===== src/rtl/counter_pkg.sv =====
// Shared types, default sizing and the modular step function for the 4-bit counter datapath.
package counter_pkg;

  localparam int unsigned CNT_WIDTH = 4;
  localparam int unsigned CNT_MOD   = 16;

  typedef logic [CNT_WIDTH-1:0] count_t;

  typedef enum logic {
    DIR_DOWN = 1'b0,
    DIR_UP   = 1'b1
  } dir_e;

  // One modular step; operands are widened so any WIDTH up to 8 fits.
  function automatic logic [7:0] next_count(input logic [7:0] count,
                                            input logic up_dn,
                                            input int unsigned mod);
    int unsigned c;
    c = 32'(count);
    if (up_dn) c = (c == mod - 32'd1) ? 32'd0 : c + 32'd1;
    else       c = (c == 32'd0) ? mod - 32'd1 : c - 32'd1;
    return 8'(c);
  endfunction

endpackage


===== src/rtl/dff_ms_asyn_rstn.sv =====
// Master-slave D flip-flop from a clk-low master latch and a clk-high slave stage,
// both cleared asynchronously by reset_n to RST_VAL.
module dff_ms_asyn_rstn #(
  parameter logic RST_VAL = 1'b0
) (
  input  logic clk,
  input  logic reset_n,
  input  logic d,
  output logic q
);

  logic m;

  always_latch begin
    if (!reset_n)  m <= RST_VAL;
    else if (!clk) m <= d;
  end

  // The slave is only open while the master is closed, so it behaves as a rising-edge capture of m.
  always_ff @(posedge clk or negedge reset_n) begin
    if (!reset_n) q <= RST_VAL;
    else          q <= m;
  end

endmodule


===== src/rtl/counter_4bit_ms.sv =====
// Up/down modulus counter with load, terminal count and wrap pulse, stored in master-slave flops.
// Optional build macro COUNTER_SATURATE_EN: saturate at the ends instead of wrapping.
module counter_4bit_ms
  import counter_pkg::*;
#(
  parameter int unsigned WIDTH     = CNT_WIDTH,
  parameter int unsigned MOD       = CNT_MOD,
  parameter int unsigned RESET_VAL = 0
) (
  input  logic             clk,
  input  logic             reset_n,
  input  logic             en,
  input  logic             up_dn,
  input  logic             load,
  input  logic [WIDTH-1:0] load_val,
  output logic [WIDTH-1:0] count,
  output logic             tc,
  output logic             wrap
);

  localparam logic [WIDTH-1:0] MAX_V    = WIDTH'(MOD - 1);
  localparam logic [WIDTH:0]   MOD_W    = (WIDTH+1)'(MOD);
  localparam logic [WIDTH-1:0] RST_BITS = WIDTH'(RESET_VAL);

  dir_e             dir;
  logic             load_ok;
  logic [WIDTH-1:0] step_val;
  logic [WIDTH-1:0] count_d;
  logic             wrap_d;

  assign dir      = dir_e'(up_dn);
  assign tc       = (dir == DIR_UP) ? (count == MAX_V) : (count == '0);
  assign load_ok  = ({1'b0, load_val} < MOD_W);
  assign step_val = WIDTH'(next_count(8'(count), up_dn, MOD));

  always_comb begin
    count_d = count;
    wrap_d  = 1'b0;
    if (load) begin
      count_d = load_ok ? load_val : MAX_V;
    end else if (en) begin
`ifdef COUNTER_SATURATE_EN
      count_d = tc ? count : step_val;
`else
      count_d = step_val;
      wrap_d  = tc;
`endif
    end
  end

  for (genvar i = 0; i < WIDTH; i++) begin : g_bit
    dff_ms_asyn_rstn #(
      .RST_VAL(RST_BITS[i])
    ) u_ff (
      .clk    (clk),
      .reset_n(reset_n),
      .d      (count_d[i]),
      .q      (count[i])
    );
  end

  dff_ms_asyn_rstn #(
    .RST_VAL(1'b0)
  ) u_wrap_ff (
    .clk    (clk),
    .reset_n(reset_n),
    .d      (wrap_d),
    .q      (wrap)
  );

endmodule

===== config.mk =====
export PLATFORM = ihp-sg13g2
export DESIGN_NAME = counter_4bit_ms
export DESIGN_NICKNAME = d
export VERILOG_FILES = /design/src/rtl/counter_pkg.sv /design/src/rtl/dff_ms_asyn_rstn.sv /design/src/rtl/counter_4bit_ms.sv
export SDC_FILE = /design/constraint.sdc
export NUM_CORES = 1
export LEC_CHECK = 0
export BUFFER_PORTS_ARGS = -buffer_cell sg13g2_buf_4
export CORE_AREA = 18 18 81 84
export DETAILED_ROUTE_END_ITERATION = 10
export DIE_AREA = 0 0 99 102
export GPL_ROUTABILITY_DRIVEN = 1
export SLEW_MARGIN = 10
export SYNTH_ARGS = -nofsm -noshare
export SYNTH_HDL_FRONTEND = slang
export SYNTH_SLANG_ARGS = --single-unit

===== constraint.sdc =====
create_clock -name clk -period 1 [get_ports clk]
set_input_delay 0.15 -clock clk [delete_from_list [all_inputs] [get_ports clk]]
set_output_delay 0.15 -clock clk [all_outputs]
set_load 0.01 [all_outputs]

# ---- Yosys cells after proc, flatten, opt, wreduce, memory -nomap -nowiden
# Index checks and enable logic that the tools add are counted.
# Widths: inputs -> output; s select.
dict set report word_totals {
  regBits 5
  latchBits 5
  mem_bits_rw 0
  rom_bits 0
  input_bits 9
  output_inout_bits 6
  wordCells 34
  mem_count 0
}
dict set report classes {
  n_addsub 2
  multipliers 0
  n_div 0
  n_lt_le_gt_ge 0
  n_eq_ne 1
  shifts 0
  muxes 20
  bitwise_logic 0
  reduce_logical 1
}
# op n
set op_table {}
lappend op_table {{$mux 4} 5}
lappend op_table {{$mux 1} 15}
lappend op_table {{$add 4x1->4 const B} 1}
lappend op_table {{$eq 4x4->1 const B} 1}
lappend op_table {{$logic_not 4->1} 1}
lappend op_table {{$sub 4x1->4 const B} 1}

# ---- Longest topological paths before layout
# Gate-level depths: netlist of the first run.
dict set report logic_depth {
  word_depth 7
  mapped_depth 4
}

# ---- Hierarchy
# A second synthesis of the first run with hierarchy kept.
dict set report hier_totals {
  cells_unflattened 42
  hier_area_um2 742.1
}
# mod n_inst cells_each area_per_inst_um2 seq_area_each_um2
set modules_own_cells {}
lappend modules_own_cells {dff_ms_asyn_rstn 5 4 96.2 49.0}
lappend modules_own_cells {counter_4bit_ms 1 22 261.3 0.0}

==> results of run 1 <==
cells in the final DEF, fill, tap and decap left out, drive strengths merged, types with 2 or more instances in the layout:
cell	n
dlhq	5
buf	40
nand3	3
inv	3
xor2	2
nand2	3
dfrbpq	5
and3	2
o21ai	5
xnor2	2
a21oi	2
cells by family (layout without fill, tap and decap cells):
group / count (synthesis) / after routing / share of synthesized area (%)
multiplexers: 1 / 1 / 2.74
AND/OR/NAND/NOR: 14 / 14 / 20.4
flip-flops: 5 / 5 / 33.6
XOR/XNOR: 4 / 4 / 7.96
buffers and inverters: 6 / 44 / 5.47
AO/OA/AOI/OAI: 7 / 7 / 8.71
latches: 5 / 5 / 21.1
worst max-delay path, delay by kind of cell, from the launching register on:
family / cells / cell delay, ns
muxes: 1 / 0.16
buffers and inverters: 2 / 0.15
and+or+nand+nor: 1 / 0.17
DFF: 1 / 0.20
metal layers:
| layer | track usage, % | share of wire [%] |
|---|---|---|
| Metal3 | 3.98 | 43 |
| Metal5 | 0 | 0 |
| Metal2 | 7.52 | 56 |
| Metal4 | 0 | 0.92 |
power by group through the flow:
| stage | Clock (µW) | Sequential, µW | Combinational (µW) |
|---|---|---|---|
| global placement | 13.0 | 413 | 97.9 |
| finish | 288 | 412 | 130 |
| global route | 320 | 414 | 141 |
| CTS | 291 | 412 | 116 |
| floorplan | 13.0 | 413 | 41.1 |
| detailed placement | 13.0 | 414 | 99.0 |
state kept, by name, summed over array words and instances, names as in the netlist:
register / count
g_bit.u_ff.m: 4
u_wrap_ff.q: 1
g_bit.u_ff.q: 4
u_wrap_ff.m: 1
metrics by stage:
step	setup TNS, ns	total power, µW
after floorplan	0	467
after global placement	-0.0249	524
after detailed placement	-0.0429	526
after CTS	-0.118	819
after global routing	-0.533	875
final	-0.269	830
area by class of cell:
type                       count  area (µm²)
inverter                       2        10.9
fill                         295        2820
clock buffer                  11        99.8
multi-input combinational     26         298
timing repair buffer          30         372
clock inverter                 1        5.44
sequential                    10         405
what timing repair did:
item | in CTS | in global routing
hold buffers | 1 | 0
setup endpoints to repair | 4 | 4
endpoints found under the hold margin | 1 | 0
pin swaps | 7 | 7
setup buffers | 6 | 1
gates resized for setup | 5 | 5
path summary, 6_finish.rpt:
path,from,end,slack [ns],cells after the start
max,g_bit[1].u_ff.q,tc,-0.09,4
min,load_val[2],g_bit[2].u_ff.m,0.02,3
max reg2reg,g_bit[2].u_ff.m,g_bit[2].u_ff.q,-0.08,1
min reg2reg,g_bit[3].u_ff.q,g_bit[3].u_ff.m,0.36,2
max in group asynchronous,reset_n,g_bit[3].u_ff.q,0.23,4
max in group gated,reset_n,clock gate,0.24,4
min in group gated,reset_n,clock gate,0.22,4
min in group asynchronous,reset_n,g_bit[0].u_ff.q,0.74,4
==> results.toml, run 1 <==
[timing]
fin_ws_ns = -0.0926
drv_fanout = 0
worstMarginPinSlew_ns = 0.156
rsz0062_at_grt = "yes"
fin_crit_ns = 1.09
finalSetupViolations = 4
clock_skew_ns = 0.0603
hold_ws_ns = 0.0151
hold_viol = 0
max_freq_ghz = 0.915
max-slew-margin-rel_pct = 93.8
fin_crit_sh_pct = 109
slew_viol_final = 0

[floorplan]
die_area_um2 = 10100
num_tap_cells = 0
die_h_um = 102
io_pins = 15
initial_core_util_pct = 18.2
fp.coreArea_um2 = 4010
dieWidth_um = 99
rows = 17

[clocking]
clkSlewWorstSetupHoldPaths_ns = 0.04
insertion_delay_ns = 0.33
cts_tree = "built"

[critical_path]
crit_required_ns = 0.85
crit_path_top_delay_cell = "dfrbpq_2"
crit_type = "flip-flop to output pin"
crit_arrival_ns = 0.94
critPathCaptureType = "output pin"
crit_fanout = 4
start_kind = "flip-flop"
max_stage_delay_ns = 0.20
path_cells = "nor4_2 -> mux2_2 -> buf_2 -> buf_8"

[synth]
synth_top_cell_area_share_pct = 33.6
ys_types = 18
synth_nets = 51
syn_area_um2 = 729
synth_cells = 42
yosysWarnings = 1
synth_area_leader_cell = "dfrbpq_1"
synth_flop_cell = "dlhq_1"
netlist_top_cells_area = "dfrbpq_1, dlhq_1, o21ai_1"
synth-seq-cells = 10
syn_avg_cell_area_um2 = 17.4
ys_top_cells_by_count = "dfrbpq_1, dlhq_1, o21ai_1, buf_1"

[grt]
grt_use_total_pct = 2.78
globalRouteOverflowTotal = 0
antenna_found_initial = 0
grt_max_degree = 7
grt_pass1_vias = 422
grt_first_pass_wirelength_um = 2630

[power_and_ir_drop]
power.switching_uw = 166
ir_drop_uv = 2470
swShare_pct = 20.0
combPwrFrac_pct = 15.7
clockPowerShare_pct = 34.7
p_per_area_nw_per_um2 = 698
p_leak_uw = 0.180
intPower_uw = 664
seqPwrFrac_pct = 49.6

[detailed_routing]
metal3WireLength_um = 744
drc_errors = 0
first_pass_iters = 4
first_iter_violations = 35
wirelength_um = 1730
ant_nets = 0
drt-metal2-wl_um = 971
wl_metal4_um = 16
via_count = 389
wire_per_inst_um = 21.7
vias_per_cell = 4.86

[run_status]
violations = "negative setup slack"
status = "finished with violations"

[cells_and_area]
final_area_um2 = 1190
nNetsFinal = 89
drive_above_1_share_pct = 42.5
fin_cells = 80
final_util_pct = 29.7
syn_to_final_growth_pct = 63.2
antenna_cells = 0

[placement]
place_hpwl_um = 1150
place_congestion = 0.469
portBuffers = 14
place_inst = 60
placed_cell_area_um2 = 962
place_ws_ns = -0.0429

[hold_path]
holdCritPathClass = "input port to latch"

[job]
drv_cap = 0
(Power assumes the default switching activity.)
==> run 2, diff against run 1 <==
--- a/config.mk
+++ b/config.mk
@@ -10,6 +10,7 @@
 export DETAILED_ROUTE_END_ITERATION = 10
 export DIE_AREA = 0 0 99 102
 export GPL_ROUTABILITY_DRIVEN = 1
+export SKIP_LAST_GASP = 1
 export SLEW_MARGIN = 10
 export SYNTH_ARGS = -nofsm -noshare
 export SYNTH_HDL_FRONTEND = slang
==> results.toml, run 2 (synthesis gave the netlist of run 1 again) <==
[cells_and_area]
reg.largest.list = "g_bit.u_ff.m x4, g_bit.u_ff.q x4"
final_common_cell = "buf_4"
fin_cells = 80
nNetsFinal = 89
drive_above_1_share_pct = 42.5
syn_to_final_growth_pct = 63.2
antenna_cells = 0
final_util_pct = 29.7
layout_common_cells = "buf_4, buf_2, buf_1"
fillers = 295

[detailed_routing]
first_iter_violations = 35
drt-metal2-wl_um = 965
metal3WireLength_um = 746
ant_nets = 0
wire_per_inst_um = 21.6
first_pass_iters = 4
drc_errors = 0
vias_per_cell = 4.86
wl_metal4_um = 16
wirelength_um = 1730
via_count = 389

[critical_path]
crit_family = "flip-flops"
crit_path_top_delay_cell = "dfrbpq_2"
crit_fanout = 4
reg2reg_from = "g_bit[2].u_ff.m"
reg2reg_depth = 1
crit_arrival_ns = 0.94
r2r_slack_ns = -0.08
cp_num_cells = 4
cp_num_buf_inv = 2
r2r-end = "g_bit[2].u_ff.q"
max_stage_delay_ns = 0.20
path_cells = "nor4_2 -> mux2_2 -> buf_2 -> buf_8"
crit_required_ns = 0.85
critPathCaptureType = "output pin"
start_kind = "flip-flop"
crit_type = "flip-flop to output pin"

[timing]
max_freq_ghz = 0.915
drv_fanout = 0
max-slew-margin-rel_pct = 93.8
finalSetupViolations = 4
worstMarginPinSlew_ns = 0.156
fin_crit_sh_pct = 109
hold_viol = 0
slew_viol_final = 0
clock_skew_ns = 0.0607
fin_ws_ns = -0.0926
fin_crit_ns = 1.09
rsz0062_at_grt = "yes"

[floorplan]
dieWidth_um = 99
initial_core_util_pct = 18.2
fp.coreArea_um2 = 4010
rows = 17
num_tap_cells = 0
die_h_um = 102
die_area_um2 = 10100
io_pins = 15

[grt]
grt_max_degree = 7
antenna_found_initial = 0
grt_use_total_pct = 2.78
grt_pass1_vias = 422
grt_first_pass_wirelength_um = 2630
globalRouteOverflowTotal = 0

[clocking]
clkSlewWorstSetupHoldPaths_ns = 0.04
cts_tree = "built"
insertion_delay_ns = 0.33

[power_and_ir_drop]
p_per_area_nw_per_um2 = 698
finalPower_uw = 831
ir_drop_uv = 2470
p_leak_uw = 0.180

[hold_path]
min-delay-start = "load_val[2]"
hold_end = "g_bit[2].u_ff.m"
holdCritPathClass = "input port to latch"
min_path_cells = 3

[job]
drv_cap = 0

[placement]
place_congestion = 0.469
place_hpwl_um = 1150
place_inst = 60
portBuffers = 14

[run_status]
violations = "negative setup slack"
status = "finished with violations"
## run 2: layout make-up
cell class / count / area (µm²) / area share, %
Clock buffer: 11 / 99.8 / 8.38
Clock inverter: 1 / 5.44 / 0.457
Inverter: 2 / 10.9 / 0.915
Multi-Input combinational cell: 26 / 298 / 25.0
Sequential cell: 10 / 405 / 34.0
Timing Repair Buffer: 30 / 372 / 31.2
## run 2: worst max-delay path by stage
stage                     slack, ns              end       startpoint
after global placement        -0.02  g_bit[3].u_ff.q  g_bit[3].u_ff.m
after global routing          -0.16               tc  g_bit[1].u_ff.q
after floorplan                   0  g_bit[3].u_ff.m  g_bit[0].u_ff.q
after CTS                     -0.07               tc  g_bit[1].u_ff.q
after detailed placement      -0.04  g_bit[3].u_ff.q  g_bit[3].u_ff.m
final                         -0.09               tc  g_bit[1].u_ff.q
## run 2: repair_timing
| action | in CTS | in global routing |
|---|---|---|
| pin swaps | 7 | 6 |
| resized for setup | 5 | 5 |
| endpoints found under the setup margin | 4 | 4 |
| setup buffers | 6 | 1 |
| hold buffers | 1 | 0 |
| hold endpoints to repair | 1 | 0 |
## run 2: per-stage QoR
stage	setup TNS [ns]	hold WS, ns	setup slack [ns]	area (µm²)
detailed placement	-0.0429	-0.0392	-0.0429	962
global placement	-0.0249	-0.0461	-0.0249	962
finish	-0.269	0.0147	-0.0926	1190
global route	-0.547	0.0115	-0.159	1190
CTS	-0.118	0.0139	-0.0689	1140
floorplan	0	-0.350	0	729
## run 2: routing by layer
metal	up-vias	global-route usage [%]	share of wire [%]
Metal4	0	0	0.93
Metal2	161	7.52	56
Metal3	6	3.98	43
Metal1	222	-	-
Metal5	-	0	0
## run 2: power by group
group | switching (µW) | internal [µW]
clock network | 106 | 183
logic | 51.1 | 79.2
registers | 9.77 | 402
==> run 3, diff against run 2 <==
--- a/config.mk
+++ b/config.mk
@@ -10,6 +10,7 @@
 export DETAILED_ROUTE_END_ITERATION = 10
 export DIE_AREA = 0 0 99 102
 export GPL_ROUTABILITY_DRIVEN = 1
+export PLACE_DENSITY_LB_ADDON = 0.15
 export SKIP_LAST_GASP = 1
 export SLEW_MARGIN = 10
 export SYNTH_ARGS = -nofsm -noshare
==> results.toml, run 3 (synthesis gave the netlist of run 1 again) <==
[run_status]
status = "finished with violations"
violations = "negative setup slack"

[grt]
grt_max_degree = 8
grt_pass1_vias = 434
metal4_usage_pct = 0
globalRouteOverflowTotal = 0
metal3_usage_pct = 5.24
use_metal2_pct = 7.15
busiest_layer = "Metal2"
antenna_found_initial = 0
grt_use_total_pct = 3.06
grt_first_pass_wirelength_um = 2840

[cells_and_area]
final_common_cell = "buf_4"
final_area_um2 = 1150
layout_common_cells = "buf_4, buf_2, buf_1"
nNetsFinal = 86
syn_to_final_growth_pct = 58.2
reg.largest.list = "g_bit.u_ff.m x4, g_bit.u_ff.q x4"
antenna_cells = 0
drive_above_1_share_pct = 41.6

[power_and_ir_drop]
ir_drop_uv = 2340
p_leak_uw = 0.183
p_per_area_nw_per_um2 = 722

[job]
drv_cap = 0

[detailed_routing]
wl_metal4_um = 9
metal3WireLength_um = 789
drc_errors = 0
ant_nets = 0
wire_per_inst_um = 21.9
vias_per_cell = 4.94
first_iter_violations = 26
wirelength_um = 1690
drt-metal2-wl_um = 890
first_pass_iters = 3
via_count = 380

[timing]
fin_crit_ns = 1.08
finalSetupViolations = 3
fin_ws_ns = -0.0804
max_freq_ghz = 0.926
clock_skew_ns = 0.0532
drv_fanout = 0
fin_crit_sh_pct = 108
slew_viol_final = 0
rsz0062_at_grt = "yes"
setup_tns_ns = -0.136
hold_viol = 0
worstMarginPinSlew_ns = 0.149
max-slew-margin-rel_pct = 94.1
hold_ws_ns = 0.0213

[clocking]
cts_tree = "built"
clkSlewWorstSetupHoldPaths_ns = 0.05
insertion_delay_ns = 0.32

[placement]
placed_cell_area_um2 = 954
portBuffers = 14
place_hpwl_um = 1170
place_congestion = 0.472

[hold_path]
min_path_cells = 3
holdCritPathClass = "input port to latch"
min-delay-start = "load_val[3]"

[floorplan]
num_tap_cells = 0
die_area_um2 = 10100
io_pins = 15
rows = 17
die_h_um = 102
dieWidth_um = 99
fp.coreArea_um2 = 4010
initial_core_util_pct = 18.2

[critical_path]
critPathCaptureType = "output pin"
reg2reg_depth = 1
max_stage_delay_ns = 0.20
critPathMostFrequentCell = "buf_8"
crit_path_top_delay_cell = "dfrbpq_2"
crit_family = "flip-flops"
worstSetupStartpoint = "g_bit[0].u_ff.q"
cp_num_cells = 4
cp_num_buf_inv = 2
start_kind = "flip-flop"
path_cells = "nor4_2 -> mux2_2 -> buf_8 -> buf_8"
crit_fanout = 4
crit_arrival_ns = 0.93
crit_required_ns = 0.85
reg2reg_from = "g_bit[3].u_ff.m"
crit_type = "flip-flop to output pin"
## run 3: path summary, 6_finish.rpt
kind / to / slack [ns]
min: g_bit[3].u_ff.m / 0.02
min reg2reg: g_bit[3].u_ff.m / 0.35
max: tc / -0.08
max reg2reg: g_bit[3].u_ff.q / -0.05
max in group gated: clock gate / 0.21
min in group gated: clock gate / 0.26
min in group asynchronous: g_bit[0].u_ff.q / 0.22
max in group asynchronous: u_wrap_ff.q / 0.22
## run 3: cell type report
| type | count | area [µm²] |
|---|---|---|
| fillers | 288 | 2860 |
| flip-flops and latches | 10 | 405 |
| repair buffers | 27 | 343 |
| multi-input cells | 26 | 290 |
| clock buffers | 11 | 99.8 |
| inverters | 2 | 10.9 |
| clock inverters | 1 | 5.44 |
## run 3: repair_timing
action                                  4_1_cts  5_1_grt
endpoints found under the setup margin        4        5
setup buffers                                 5        1
pin swaps                                     1        4
resized for setup                             2        5
hold endpoints to repair                      1        1
hold buffers                                  1        1
## run 3: tightest hold or removal path, delay by kind of cell
family	cells	cell delay (ns)
compound gates	2	0.12
buf+inv	1	0.06
## run 3: power by group
part | total [µW] | internal [µW] | switching, µW
Sequential | 412 | 402 | 10.6
Combinational | 119 | 74.0 | 44.9
Clock | 302 | 183 | 119
Total | 833 | 659 | 174
## run 3: layer usage
metal	vias up	part of all wire, %
Metal5	-	0
Metal4	0	0.53
Metal3	5	47
Metal2	161	53
Metal1	214	-
## run 3: stage by stage
step / power, µW / instances / util [%] / worst slack, ns
after CTS: 825 / 77 / 27.8 / -0.110
final: 833 / 77 / 28.8 / -0.0804
after detailed placement: 525 / 59 / 23.8 / -0.0344
after floorplan: 467 / 42 / - / 0
after global placement: 525 / 59 / 23.8 / -0.0511
after global routing: 892 / 77 / 28.8 / -0.159
